**config.mk**
```make
export PLATFORM = ihp-sg13g2
export DESIGN_NAME = instr_fetch_unit
export DESIGN_NICKNAME = d
export VERILOG_FILES = /design/src/rtl/instr_fetch_unit.sv
export SDC_FILE = /design/constraint.sdc
export NUM_CORES = 1
export LEC_CHECK = 0
export BUFFER_PORTS_ARGS = -buffer_cell sg13g2_buf_2
export CAP_MARGIN = 30
export CORE_ASPECT_RATIO = 1.5
export CORE_UTILIZATION = 50
export CTS_BUF_LIST = sg13g2_buf_4 sg13g2_buf_8 sg13g2_buf_16
export DETAILED_ROUTE_END_ITERATION = 7
export GPL_TIMING_DRIVEN = 0
export PLACE_DENSITY = 0.74
export SYNTH_ARGS = -nofsm -noshare
export SYNTH_HDL_FRONTEND = slang
export SYNTH_SLANG_ARGS = --single-unit
```
**constraint.sdc**
```tcl
create_clock -name clk -period 3.4 [get_ports clk]
set_input_delay 0.68 -clock clk [delete_from_list [all_inputs] [get_ports clk]]
set_output_delay 0.68 -clock clk [all_outputs]
set_load 0.01 [all_outputs]
```
**src/rtl/instr_fetch_unit.sv**
```systemverilog
// instr_fetch_unit: sequential instruction front end.
// Holds the PC, fetches words over a req/ack instruction-memory handshake,
// presents them downstream with valid/ready, and applies jump/branch
// redirects resolved by decode/ALU.
// Optional build macro: INSTR_FETCH_DELAY_SLOT_EN enables the MIPS branch
// delay slot (the word after a taken branch/jump is always issued).
module instr_fetch_unit #(
    parameter int unsigned       ADDR_W   = 32,
    parameter logic [ADDR_W-1:0] RESET_PC = {ADDR_W{1'b0}}
) (
    input  logic              clk,
    input  logic              reset,
    output logic              imem_req,
    output logic [ADDR_W-1:0] imem_addr,
    input  logic [31:0]       imem_rdata,
    input  logic              imem_ack,
    output logic [31:0]       instr,
    output logic [5:0]        opcode,
    output logic [ADDR_W-1:0] instr_pc,
    output logic              instr_valid,
    input  logic              instr_ready,
    input  logic              redirect_valid,
    input  logic              redirect_jump,
    input  logic              redirect_branch,
    input  logic              alu_zero,
    input  logic [15:0]       br_offset,
    input  logic [25:0]       jmp_index
);

    typedef enum logic [1:0] {
        S_IDLE  = 2'd0,
        S_FETCH = 2'd1,
        S_HOLD  = 2'd2,
        S_DRAIN = 2'd3
    } state_e;

    localparam logic [ADDR_W-1:0] WORD_STEP = ADDR_W'(3'd4);

    state_e            state_q, state_d;
    logic [ADDR_W-1:0] pc_q, pc_d;
    logic [ADDR_W-1:0] addr_q, addr_d;
    logic              req_q, req_d;
    logic              valid_q, valid_d;
    logic [31:0]       instr_q, instr_d;
    logic [ADDR_W-1:0] instr_pc_q, instr_pc_d;
    logic [ADDR_W-1:0] last_pc_q, last_pc_d;
    logic              dslot_pend_q, dslot_pend_d;

    logic [ADDR_W-1:0] seq_pc_s;
    logic [ADDR_W-1:0] jump_tgt_s;
    logic [ADDR_W-1:0] br_tgt_s;
    logic [ADDR_W-1:0] target_s;
    logic              taken_s;
    logic              accept_s;
    logic              new_req_s;

    // Redirect decision and target, relative to the word after the last accepted instruction
    always_comb begin
        seq_pc_s   = last_pc_q + WORD_STEP;
        jump_tgt_s = {seq_pc_s[ADDR_W-1:28], jmp_index, 2'b00};
        br_tgt_s   = seq_pc_s + {{(ADDR_W-18){br_offset[15]}}, br_offset, 2'b00};
        taken_s    = redirect_valid & (redirect_jump | (redirect_branch & alu_zero));
        if (redirect_jump) begin
            target_s = jump_tgt_s;
        end else begin
            target_s = br_tgt_s;
        end
    end

    // Next-state, PC and held-word update for the fetch sequencer
    always_comb begin
        state_d      = state_q;
        pc_d         = pc_q;
        instr_d      = instr_q;
        instr_pc_d   = instr_pc_q;
        last_pc_d    = last_pc_q;
        dslot_pend_d = dslot_pend_q;
        accept_s     = valid_q & instr_ready;

        case (state_q)
            S_IDLE: begin
                state_d = S_FETCH;
                if (taken_s) begin
                    pc_d = target_s;
                end else begin
                    pc_d = pc_q;
                end
            end

            S_FETCH: begin
`ifdef INSTR_FETCH_DELAY_SLOT_EN
                // In-flight word is the delay slot: always kept.
                if (imem_ack) begin
                    instr_d      = imem_rdata;
                    instr_pc_d   = addr_q;
                    state_d      = S_HOLD;
                    dslot_pend_d = 1'b0;
                    if (taken_s) begin
                        pc_d = target_s;
                    end else if (dslot_pend_q) begin
                        pc_d = pc_q;           // already holds the redirect target
                    end else begin
                        pc_d = pc_q + WORD_STEP;
                    end
                end else begin
                    state_d = S_FETCH;
                    if (taken_s) begin
                        pc_d         = target_s;
                        dslot_pend_d = 1'b1;
                    end else begin
                        pc_d = pc_q;
                    end
                end
`else
                if (taken_s) begin
                    // Wrong-path fetch: discard it now or drain it later.
                    pc_d = target_s;
                    if (imem_ack) begin
                        state_d = S_FETCH;
                    end else begin
                        state_d = S_DRAIN;
                    end
                end else if (imem_ack) begin
                    instr_d    = imem_rdata;
                    instr_pc_d = addr_q;
                    pc_d       = pc_q + WORD_STEP;
                    state_d    = S_HOLD;
                end else begin
                    state_d = S_FETCH;
                end
`endif
            end

            S_HOLD: begin
`ifdef INSTR_FETCH_DELAY_SLOT_EN
                if (taken_s) begin
                    pc_d = target_s;
                end else begin
                    pc_d = pc_q;
                end
                if (accept_s) begin
                    last_pc_d = instr_pc_q;
                    state_d   = S_FETCH;
                end else begin
                    state_d = S_HOLD;
                end
`else
                if (taken_s) begin
                    pc_d    = target_s;        // held word is on the wrong path
                    state_d = S_FETCH;
                end else if (accept_s) begin
                    last_pc_d = instr_pc_q;
                    state_d   = S_FETCH;
                end else begin
                    state_d = S_HOLD;
                end
`endif
            end

            S_DRAIN: begin
                if (taken_s) begin
                    pc_d = target_s;
                end else begin
                    pc_d = pc_q;
                end
                if (imem_ack) begin
                    state_d = S_FETCH;
                end else begin
                    state_d = S_DRAIN;
                end
            end

            default: begin
                state_d = S_IDLE;
            end
        endcase

        // Outputs are decoded from the next state so they leave a flop.
        req_d     = (state_d == S_FETCH) || (state_d == S_DRAIN);
        valid_d   = (state_d == S_HOLD);
        // Address only moves when a new request starts, keeping it stable under req.
        new_req_s = req_d & (~req_q | imem_ack);
        if (new_req_s) begin
            addr_d = pc_d;
        end else begin
            addr_d = addr_q;
        end
    end

    // State and output registers with synchronous reset
    always_ff @(posedge clk) begin
        if (reset) begin
            state_q      <= S_IDLE;
            pc_q         <= RESET_PC;
            addr_q       <= RESET_PC;
            req_q        <= 1'b0;
            valid_q      <= 1'b0;
            instr_q      <= 32'h0000_0000;
            instr_pc_q   <= {ADDR_W{1'b0}};
            last_pc_q    <= {ADDR_W{1'b0}};
            dslot_pend_q <= 1'b0;
        end else begin
            state_q      <= state_d;
            pc_q         <= pc_d;
            addr_q       <= addr_d;
            req_q        <= req_d;
            valid_q      <= valid_d;
            instr_q      <= instr_d;
            instr_pc_q   <= instr_pc_d;
            last_pc_q    <= last_pc_d;
            dslot_pend_q <= dslot_pend_d;
        end
    end

    assign imem_req    = req_q;
    assign imem_addr   = addr_q;
    assign instr       = instr_q;
    assign opcode      = instr_q[31:26];
    assign instr_pc    = instr_pc_q;
    assign instr_valid = valid_q;

endmodule
```
**After elaboration in Yosys (flattened, before gate mapping)**

Cells that the tools add are included.

- Flip-flop bits (word level): 164
- Bits of input ports: 82
- Output and inout bits: 104
- Logic and storage cells: 41

- $add $sub $neg: 3
- Equality and inequality tests: 6
- Muxes and demuxes: 11
- Bitwise logic cells: 8
- Reductions and logical operators: 5

Operator list:

| kind | number |
|---|---|
| 32-bit 2-to-1 mux | 4 |
| 32-bit by 3-bit adder with 32-bit output (second input constant) | 2 |
| 32-bit case mux with 2 select lines | 1 |
| 32-bit adder | 1 |
| 2-bit 2-to-1 mux | 5 |
| 2-bit equality test (second input constant) | 4 |
| 2-bit case mux with 4 select lines | 1 |
| 3-bit AND reduction | 2 |
| 1-bit AND | 4 |
| 2-bit by 1-bit equality test with 1-bit output (second input constant) | 2 |
| 3-bit OR reduction | 1 |
| 2-bit zero test | 1 |
| 1-bit inverter | 2 |
| 1-bit bitwise OR | 2 |
| 1-bit logical OR | 1 |

**Longest topological paths before layout**

Gate-level depths: netlist of the first run.

- Depth after elaboration: 8
- Gate-level depth with buffers: 16

**Worst setup path before layout of the first run**

OpenSTA, ideal clock, no wires.

- Kind: input to register
- Start: input br_offset[12]
- End: register addr_q[26] (netlist: imem_addr[26])
- Setup time: 127 ps
- Arrival: 2268 ps
- Data required time: 3273 ps
- Slack: 1006 ps
- Cell stages on the path: 13
- Cells stage by stage: buf_2 xnor2_1 nor3_1 mux2_1 o21ai_1 a21oi_2 nand4_1 buf_4 a21oi_2 or4_2 a22oi_1 mux2_1 o21ai_1

- Word-level cells in the longest chain between the ends: 4
- Elaborated cells on any way between the ends: 5
- Classes of those cells: add/sub (1); mux (4)

RTL lines:

| what | line | RTL |
|---|---|---|
| from (decl) | 26 | `input logic [15:0] br_offset,` |
| 32-bit adder (*) | 61 | `br_tgt_s = seq_pc_s + {{(ADDR_W-18){br_offset[15]}}, br_offset, 2'b00};` |
| 32-bit 2-to-1 mux (*) | 63 | `if (redirect_jump) begin` |
| 32-bit 2-to-1 mux (on tied branches) | n/a |  |
| 32-bit case mux with 2 select lines (*) | 80 | `case (state_q)` |
| to (signal assigned) | 205 | `addr_q <= addr_d;` |
| to (decl) | 41 | `logic [ADDR_W-1:0] addr_q, addr_d;` |

Mark *: on every way between the ends. The rest lies on a longest branch, timed or not.
A chain may end at the register's enable or synchronous reset.

**Worst setup path after layout of the first run**

- Start: register last_pc_q[4]
- End: register addr_q[31] (netlist: imem_addr[31])

- Word-level cells in the longest chain between the ends: 5
- Elaborated cells on any way between the ends: 6
- Classes of those cells: add/sub (2); mux (4)

RTL lines:

| what | line | RTL |
|---|---|---|
| from (decl) | 46 | `logic [ADDR_W-1:0] last_pc_q, last_pc_d;` |
| from (signal assigned) | 200 | `last_pc_q <= {ADDR_W{1'b0}};` |
| from (signal assigned) | 210 | `last_pc_q <= last_pc_d;` |
| 32-bit by 3-bit adder with 32-bit output (*) | 59 | `seq_pc_s = last_pc_q + WORD_STEP;` |
| 32-bit adder | 61 |  |
| 32-bit 2-to-1 mux (*) | 63 |  |
| 32-bit 2-to-1 mux (on tied branches) | n/a |  |
| 32-bit case mux with 2 select lines (*) | 80 |  |

Marks and branches as above.

==> results of run 1 <==
-- flip-flops by register name, indices dropped and copies added, names as in the netlist --
name / cells
instr_valid: 1
last_pc_q: 32
imem_addr: 32
state_q: 2
pc_q: 32
instr: 32
instr_pc: 32
-- layout by cell type, fill, tap and decap left out, types with 34 or more instances in the layout --
cell        n
buf_1     176
and2_1     35
a21oi_1   166
xnor2_1    54
tiehi     163
inv_1      39
o21ai_1    83
buf_2     183
nor3_1     34
nor2_1     82
dfrbpq_1  163
nand2_1   292
nand3_1    51
buf_8      48
-- where the power goes --
group	switching [uW]	internal [uW]
clock network	655	1400
registers	45.3	2700
logic	270	161
total	970	4260
-- area by class of cell --
cell class                 count  area [um2]  share of cell area
multi-input combinational   1021        9720               0.403
clock inverter                 3        16.3            0.000677
sequential                   163        7990               0.331
inverter                      36         196             0.00813
timing repair buffer         258        2190              0.0909
tie                          163        1180              0.0491
buffer                       127        1320              0.0548
clock buffer                  49        1500              0.0624
-- stage by stage --
step	total power, uW	std cells	hold slack (ps)	util
CTS	5230	1820	297	0.633
global placement	3160	1686	285	0.578
floorplan	2990	1510	273	-
global route	5370	1820	310	0.633
finish	5230	1820	296	0.633
detailed placement	3190	1768	290	0.594
-- worst paths after layout --
check	from	to	slack (ps)	cells past startpoint
setup reg to reg	last_pc_q[4]	imem_addr[31]	320	17
hold / removal	instr[23]	instr[23]	300	2
setup / recovery	last_pc_q[4]	imem_addr[31]	320	17
hold reg to reg	instr[23]	instr[23]	300	2
-- worst reg2reg max path, delay by kind of cell, from the launching register on --
| kind | cells | stage delay [ps] |
|---|---|---|
| AOI/OAI and AO/OA | 3 | 340 |
| xor gates and xnor gates | 1 | 250 |
| buffers and inverters | 7 | 850 |
| DFF | 1 | 210 |
| and+or+nand+nor | 6 | 1290 |
-- cell families after synthesis --
family,Yosys count,share of synthesized area
AND/OR/NAND/NOR,635,0.286
AO/OA/AOI/OAI,293,0.147
flip-flops,163,0.415
buffers and inverters,163,0.0789
XOR/XNOR,80,0.0604
multiplexers,13,0.0124
other,1,0.000378
-- metal layers --
layer | wire length, um | track usage | up-vias
Metal2 | 25500 | 0.327 | 4934
Metal3 | 20700 | 0.178 | 538
Metal5 | 66 | 0 | -
Metal1 | - | - | 5468
Metal4 | 4490 | 0.0128 | 8
==> results.txt, run 1 <==
The flow ran to the end, but the final reports show violations. The checks that failed: max-fanout violations. The cell at the root of the clock tree is buf_8. Yosys instantiated no cell more often than nand2_1. The setup fix buffers added after clock tree synthesis came out at 0. The fraction of the yosys area taken by sequential cells is 0.415.

The setup slack of the critical path after layout is 323 ps. Dividing total power by cell area gives a power density of 217 nW/um2. The via count of the first global-routing pass came out at 10,500. The cell type of the slowest stage on the worst timing path is nand4_1. The filler cell count is 2,091. The initial antenna violation count was 0.

In the global route stage, overall resource usage came out at 0.125. The TritonCTS sink count is 163. The detailed-router iteration count before antenna repair came out at 5. The inserted tap cell count is 0. The DRC marker count from the first detailed-route iteration is 747.

For this design the static power due to leakage is 0.989 uW. The number of register bits inferred by synthesis is 163. The sum of buffers and inverters on the critical path is 7. The type of the most critical hold path is flip-flop to flip-flop.

The routed length per instance came out at 27.9 um. A synthesized cell averages 14.3 um2. The required time of the critical path came out at 3650 ps. The summed negative setup slack over all endpoints is 0 ps. By area the synthesized netlist is led by dfrbpq_1 42%, nand2_1 11%, a21oi_1 7.8%, xnor2_1 4.1%, o21ai_1 3.9%. The average vias per placed instance came out at 6.02. The total of hold buffers inserted after clock tree synthesis is 0.

OpenSTA, run right after detailed placement, puts the worst setup slack at 401 ps. For this run, design rule violations remaining after detail routing come to 0. For this design the top-level I/O count stands at 186. The aggregate global routing overflow is 0. The proportion of netlist area held by the largest area contributor came out at 0.415. The hold violation count in the final report is 0. The final net count came out at 1,901. The share of layout cells above drive strength 1 is 0.155.

The worst-case vdd ir drop came out at 5.75 mV. The slew of the pin with the lowest slew margin came out at 350 ps. The timing-limited maximum frequency is 325 MHz.

The signal on the critical path passes through buf_16, buf_1, and4_2, buf_8, buf_1, nand4_1, xnor2_1, nor2_1, nand4_1, buf_4, a21o_1, buf_4, buf_1, a21oi_2, or3_1, nand4_1, a21oi_1. The overall via count from detail_route is 10,900. The total of cells resized after clock tree synthesis came out at 0.

The count of antenna diodes in the layout came out at 0. The worst setup path is captured at a flip-flop. The arrival time reported for the critical path endpoint came out at 3320 ps. The wire length reported by the detailed router is 50.8 mm. The maximum level of the CTS H-tree is 5. The largest clock skew in the final design came out at 7.70 ps.

The placed instance area is 22,600 um2. The maximum clock insertion buffer count is 3. The largest stage delay on the critical path is 360 ps. The number of pins with negative max-slew slack in the final report is 0.

The placeable core region is 38,100 um2. The post-synthesis instance total came out at 1,348. The overall die area is 53,700 um2. The die is 195 um wide.

The share of the cycle needed by the critical path after routing came out at 0.905. Among cell families on the critical path, the largest total delay comes from simple AND/OR/NAND/NOR gates. From synthesis to final layout, the design area changed by 25.4%.

The worst setup path is launched from a flip-flop. The time the final worst path needs with I/O delays and setup came out at 3080 ps. Setup repair after global routing left no endpoint under its margin. The HPWL after detailed placement is 41.6 mm.

The die is 275 um tall. The most area-hungry cell type in the Yosys netlist is dfrbpq_1. The critical path start-end classification is flip-flop to flip-flop. The number of clock buffers added by TritonCTS is 49. The clock-pin slew on the worst setup and hold paths came out at 30 ps. Entering global routing, the biggest net connects 17 pins.

The most common flop cell mapped by yosys is dfrbpq_1. The number of warnings issued by yosys is 1. TritonCTS built the clock tree. The max-fanout violation count is 1.

The clock latency at the later pin of the worst-skew pair came out at 380 ps. Measured against its own limit, the worst slew margin works out to 0.860. Setup violations remaining at the end of the flow were counted as 0. The highest net fanout along the worst path came out at 8. Ranked by instance count, the synthesized netlist is headed by 292 x nand2_1, 166 x a21oi_1, 163 x dfrbpq_1, 94 x buf_1, 83 x o21ai_1. The final non-filler cell area is 24,100 um2. The first global-routing pass estimated 75.9 mm of wire. The count of input and output buffers came out at 176.

The starting density of the core came out at 0.505. The netlist area before placement is 19,200 um2. The count of different cell masters after synthesis came out at 39. The standard-cell row count came out at 63. The antenna violation net count after detailed routing came out at 0. The final estimated routing congestion in global placement is 0.550. The total of max-cap violations came out at 0.
Power figures use the tool's default switching activity.
==> run 2: changes to the inputs <==
- MAX_ROUTING_LAYER: default -> Metal4
==> run 2 against run 1 <==
Net effect:
- the run still ends with max-fanout violations unresolved
- cell area unchanged
- combinational power hardly changed
- final cell count stayed put
- routed wire length about the same
- critical path type unchanged
- non-clock buffer count unchanged
- worst hold slack hardly changed
- sequential share of layout area is the same
==> results.txt, run 2 (synthesis results as in run 1) <==
The run finished, with violations left. The checks that failed: max-fanout violations. The worst-case vdd ir drop is 5.85 mV (+1.7%). The total of cells resized after clock tree synthesis came out at 0 (unchanged). The path with the worst hold slack has its endpoint at instr[23]. The total of hold buffers inserted after clock tree synthesis is 0 (unchanged).

The DRC marker count from the first detailed-route iteration came out at 812 (+8.7%). The number of I/O pins is 186 (unchanged). In this run the worst setup path begins at last_pc_q[4]. The relative contribution of the clock network to total power is 0.393 (about the same). The sequential cell area in the final layout is 7990 um2 (unchanged). The filler cell count is 2,091 (unchanged).

The x dimension of the die is 195 um (unchanged). The CTS buffer count is 49 (unchanged). The wire length reported by the detailed router is 50.8 mm (about the same).

The cell at the root of the clock tree is buf_8. The proportion of power drawn by flip-flops and latches came out at 0.525 (about the same). The final estimated routing congestion in global placement was 0.691 (+26%). The initial antenna violation count is 0 (unchanged).

The worst-case headroom to the max-slew limit came out at 0.861 (+0.000956). The library cells used most frequently in the layout, excluding fill and tap cells, are 292 x nand2_1, 183 x buf_2, 176 x buf_1. The commonest non-fill, non-tap cell in the layout is nand2_1.

The critical path in this run is classified as flip-flop to flip-flop. The routed length per instance came out at 27.9 um (about the same). The standard-cell row count came out at 63 (unchanged). The slew of the pin with the lowest slew margin came out at 348 ps (-2.40 ps). The multi-input gate area in the final layout is 9720 um2 (unchanged). The overall die area came out at 53,700 um2 (unchanged). The switching power of the nets came out at 970 uW (about the same). The wire length of the first global-routing pass is 75.9 mm (about the same). The instance count after placement with tap cells included is 1,768 (unchanged).

The placeable core region came out at 38,100 um2 (unchanged). The overall via count from detail_route came out at 10,900 (-0.80%). The share of layout cells above drive strength 1 is 0.155 (unchanged). The clock latency at the later pin of the worst-skew pair is 380 ps (about the same). The final cell count without fillers is 1,820 (unchanged). The starting density of the core is 0.505 (unchanged).

The maximum clock insertion buffer count came out at 3 (unchanged). The number of pins with negative max-slew slack in the final report is 0 (unchanged). The required time of the critical path is 3650 ps (about the same).

The timing-limited maximum frequency came to 324 MHz (-0.41%). The detailed-router iteration count before antenna repair is 5 (unchanged). The TritonCTS sink count was 163 (unchanged).

The number of DRC violations after detailed routing came out at 0 (unchanged). STA classifies the critical path endpoint as a flip-flop. The via count of the first global-routing pass came out at 10,600 (+0.60%). The aggregate global-route resource usage was 0.173 (+0.0481). The clock-pin slew on the worst setup and hold paths was 30 ps (about the same). The final net count is 1,901 (unchanged). The maximum level of the CTS H-tree came out at 5 (unchanged). The endpoint identified for the worst register-to-register timing path is imem_addr[31]. The HPWL after detailed placement came out at 41.6 mm (unchanged). The total of max-cap violations is 0 (unchanged).

The cell area power density came out at 217 nW/um2 (about the same). The height of the die came out at 275 um (unchanged). The arrival time reported for the critical path endpoint is 3340 ps (+20 ps). The internal cell power was 4260 uW (about the same). The power after layout came out at 5230 uW (about the same). The worst setup path is launched from a flip-flop. The startpoint identified for the worst hold timing path is instr[23]. The inserted tap cell count came out at 0 (unchanged). The setup slack of the worst register-to-register path came out at 310 ps (about the same). TritonCTS built the clock tree. The share of the cycle needed by the critical path after routing came out at 0.909 (+0.00377). The total setup violations reported at the end of the flow came to 0 (unchanged). The highest net fanout along the worst path is 8 (unchanged).

Setup repair after global routing left no endpoint under its margin. The aggregate global routing overflow came to 0 (unchanged). The hold violation count in the final report is 0 (unchanged). The count of antenna diodes in the layout came out at 0 (unchanged). The average vias per placed instance is 5.97 (-0.80%).

The count of cells along the worst hold path came to 2 (unchanged). The cell leakage power came out at 0.989 uW (unchanged). The largest clock skew in the final design came out at 7.06 ps (-0.643 ps). The max-fanout violation count came out at 1 (unchanged).

The count of input and output buffers was 176 (unchanged). The summed negative setup slack over all endpoints was 0 ps (unchanged). The antenna violation net count after detailed routing came out at 0 (unchanged).

The logic depth of the worst register-to-register path is 17 (unchanged). The path class of the tightest hold or removal check is flip-flop to flip-flop. The switching power share of the total is 0.186 (about the same). The area added between synthesis and finish is 25.4% (unchanged).

The largest net degree at the start of global routing came to 17 (unchanged). In this run the critical register-to-register path is launched from last_pc_q[4]. The time the final worst path needs with I/O delays and setup is 3090 ps (+12.8 ps).

The part of the total power dissipated in combinational logic is 0.082 (about the same). The setup fix buffers added after clock tree synthesis came out at 0 (unchanged).
## run 2: cell counts in the layout (fill, tap and decap cells not counted)
Identical to the previous run, type by type.
## run 2: power groups by stage
stage	combinational [uW]	clock, uW	sequential [uW]
floorplan	227	0	2760
global route	474	2150	2750
CTS	426	2060	2740
finish	431	2050	2740
detailed placement	423	0	2770
global placement	393	0	2760
## run 2: worst max path at each step
stage               endpoint  slack (ps)  cells after the start
6_report       imem_addr[31]         310                     17
5_1_grt        imem_addr[31]         100                     19
4_1_cts        imem_addr[31]         360                     17
3_5_place_dp   imem_addr[23]         400                     17
3_3_place_gp   imem_addr[31]         500                     13
2_1_floorplan  imem_addr[26]        1010                     13
## run 2: critical path, stage by stage (launching register included)
cell,delay [ps]
dfrbpq_1,210
buf_16,90
buf_1,150
and4_2,250
buf_8,90
buf_1,180
nand4_1,360
xnor2_1,250
nor2_1,170
nand4_1,180
buf_4,130
a21o_1,110
buf_4,70
buf_1,150
a21oi_2,110
or3_1,100
nand4_1,220
a21oi_1,120
## run 2: cell type report
| type | instances | share of cell area |
|---|---|---|
| Buffer | 127 | 0.0548 |
| Clock buffer | 49 | 0.0624 |
| Clock inverter | 3 | 0.000677 |
| Inverter | 36 | 0.00813 |
| Multi-Input combinational cell | 1021 | 0.403 |
| Sequential cell | 163 | 0.331 |
| Tie cell | 163 | 0.0491 |
| Timing Repair Buffer | 258 | 0.0909 |
## run 2: metal layers
metal / track usage / routed length, um / vias to the layer above
Metal5: - / 0 / -
Metal1: - / - / 5456
Metal3: 0.178 / 20900 / 503
Metal4: 0.0143 / 4630 / 0
Metal2: 0.325 / 25200 / 4901
## run 2: stage by stage
| step | util | setup WS, ps | instance area, um2 | hold slack [ps] |
|---|---|---|---|---|
| finish | 0.633 | 310 | 24100 | 296 |
| global route | 0.633 | 99.1 | 24100 | 310 |
| CTS | 0.633 | 361 | 24100 | 297 |
| detailed placement | 0.594 | 401 | 22600 | 290 |
| global placement | 0.578 | 505 | 22000 | 285 |
| floorplan | - | 1010 | 20400 | 273 |
==> run 3: changes to the inputs <==
- GPL_TIMING_DRIVEN: 0 -> 1
- PLACE_DENSITY: 0.74 -> 0.76
- REMOVE_ABC_BUFFERS: default -> 1
- clock period: 3.4 -> 2.5 ns (I/O delays scaled with it)
==> run 3 against run 2 <==
Net effect:
- the run still ends with max-fanout violations unresolved
- via count is 3.6% lower
- final cell count is 2.7% lower
- sequential cell count stayed put
- routed wire length is 11% lower
- critical endpoint is now imem_addr[21]
- critical path type unchanged
- clock power is 37% higher
- clock-buffer cell count stayed put
==> results.txt, run 3 (synthesis results as in run 1) <==
Leaving out fill and tap cells, the most frequent cell in the layout is nand2_1. The worst-case vdd ir drop is 3.54 mV (-39%). The TritonCTS sink count came out at 163 (unchanged). The arrival time reported for the critical path endpoint came out at 2650 ps (-690 ps). The timing-limited maximum frequency is 417 MHz (+29%). The cell leakage power is 1.02 uW (+3.5%). The multi-input gate area in the final layout is 9720 um2 (unchanged). The number of pins with negative max-slew slack in the final report is 0 (unchanged). The starting density of the core was 0.505 (unchanged). The minimum setup slack after placement came out at 23.6 ps (-377 ps).

The final cell count without fillers came out at 1,771 (-2.7%). The time the final worst path needs with I/O delays and setup came out at 2400 ps (-689 ps). The overall die area is 53,700 um2 (unchanged).

The standard-cell row count came out at 63 (unchanged). The share of the cycle needed by the critical path after routing came out at 0.960 (+0.0515). The x dimension of the die is 195 um (unchanged).

The maximum level of the CTS H-tree came to 5 (unchanged). The sequential cell area in the final layout is 7990 um2 (unchanged). The filler cell count is 2,114 (+1.1%).

The sum of Metal4 wire segment lengths after detailed routing is 2.70 mm (-42%). The max-fanout violation count is 1 (unchanged). The placeable core region was 38,100 um2 (unchanged). The count of input and output buffers was 185 (+5.1%). The final net count was 1,852 (-2.6%).

The antenna violation net count after detailed routing was 0 (unchanged). The wire length of the first global-routing pass is 69.8 mm (-8.1%). The min-delay analysis places its worst path in the category flip-flop to flip-flop. The critical path in this run is classified as flip-flop to flip-flop. The placed instance area came out at 21,900 um2 (-3.1%). The worst-case headroom to the max-slew limit came out at 0.728 (-0.134). The power after layout came out at 7070 uW (+35%). Leaving out fill and tap cells, the most frequent cells in the layout are 292 x nand2_1, 194 x buf_2, 166 x a21oi_1. The number of I/O pins was 186 (unchanged). The cell at the root of the clock tree is buf_8. The end-of-flow core utilization is 0.616 (-0.0175). The clock-pin slew on the worst setup and hold paths came out at 30 ps (about the same). The share of layout cells above drive strength 1 is 0.154 (-0.00191). The DRC marker count from the first detailed-route iteration was 685 (-16%). The detailed-router iteration count before antenna repair came out at 5 (unchanged). The average vias per placed instance is 5.91 (-0.90%). The aggregate global-route resource usage came to 0.154 (-0.0187). The inserted tap cell count came out at 0 (unchanged). The height of the die is 275 um (unchanged). The HPWL after detailed placement is 36.1 mm (-13%). The clock latency at the later pin of the worst-skew pair is 390 ps (about the same). The flow ran to the end, but the final reports show violations. The instance count after placement with tap cells included is 1,716 (-2.9%). The overall via count from detail_route is 10,500 (-3.6%). The wire length reported by the detailed router came out at 45.1 mm (-11%). The cell area power density came to 301 nW/um2 (+39%). The Metal3 wirelength from detailed routing is 18.6 mm (-11%). The highest net fanout along the worst path came out at 8 (unchanged). The setup slack of the critical path after layout is 99.3 ps (-211 ps). The area added between synthesis and finish is 22.0%. The final reports fail on max-fanout violations. The initial antenna violation count came out at 0 (unchanged). The total setup violations reported at the end of the flow was 0 (unchanged). The hold violation count in the final report is 0 (unchanged). The required time of the critical path is 2750 ps (-900 ps). The count of antenna diodes in the layout came to 0 (unchanged).

The largest net degree at the start of global routing came out at 17 (unchanged). The total of max-cap violations came out at 0 (unchanged). The total of hold buffers inserted after clock tree synthesis is 0 (unchanged). The element type at the critical path end is a flip-flop.

The CTS buffer count was 49 (unchanged). The maximum clock insertion buffer count was 3 (unchanged). The routed length per instance came out at 25.5 um (-8.7%). The aggregate global routing overflow is 0 (unchanged). The wire length on Metal2 is 23.8 mm (-5.7%). The final non-filler cell area was 23,400 um2 (-2.8%). The final estimated routing congestion in global placement is 0.666 (-3.6%). The number of DRC violations after detailed routing is 0 (unchanged).

The largest clock skew in the final design came out at 21.0 ps (+14.0 ps). The type of element launching the critical path is a flip-flop. The slew of the pin with the lowest slew margin came out at 683 ps (+335 ps). TritonCTS built the clock tree. The via count of the first global-routing pass is 10,300 (-2.9%).
## run 3: worst paths after layout
path / slack [ps] / endpoint / start / depth (start not counted)
setup / recovery: 100 / imem_addr[21] / last_pc_q[11] / 14
hold / removal: 290 / instr_pc[18] / imem_addr[18] / 2
setup reg to reg: 100 / imem_addr[21] / last_pc_q[11] / 14
hold reg to reg: 290 / instr_pc[18] / imem_addr[18] / 2
## run 3: layer usage
layer / vias up / global-route usage / share of wire
Metal5: - / - / 0
Metal1: 5348 / - / -
Metal3: 401 / 0.161 / 0.41
Metal2: 4724 / 0.296 / 0.53
Metal4: 0 / 0.00344 / 0.060
## run 3: per-stage QoR
step | TNS (ps) | hold slack (ps)
floorplan | -3620 | 271
finish | 0 | 286
CTS | 0 | 249
global route | -16.4 | 211
detailed placement | 0 | 289
global placement | 0 | 285
## run 3: cell type report
class / instances / area share
Clock buffer: 49 / 0.0641
Clock inverter: 3 / 0.000696
Inverter: 36 / 0.00836
Multi-Input combinational cell: 1021 / 0.414
Sequential cell: 163 / 0.341
Tie cell: 163 / 0.0505
Timing Repair Buffer: 336 / 0.121
## run 3: timing repair
action,CTS,global route
endpoints found under the setup margin,0,2
setup buffers,0,3
endpoints found under the hold margin,0,0
resized for setup,0,1
## run 3: critical path, stage by stage, from the launching register on
cell,delay [ps]
dfrbpq_1,250
nand4_1,220
nor3_2,210
buf_1,140
xnor2_1,70
or4_2,250
a21oi_2,120
nand4_1,150
buf_4,120
a21o_1,230
buf_1,120
and3_1,80
nor3_1,90
o21ai_1,120
o21ai_1,100
## run 3: power breakdown
part           internal (uW)  switching (uW)
Sequential              3670            54.9
Clock                   1900             894
Combinational            209             335
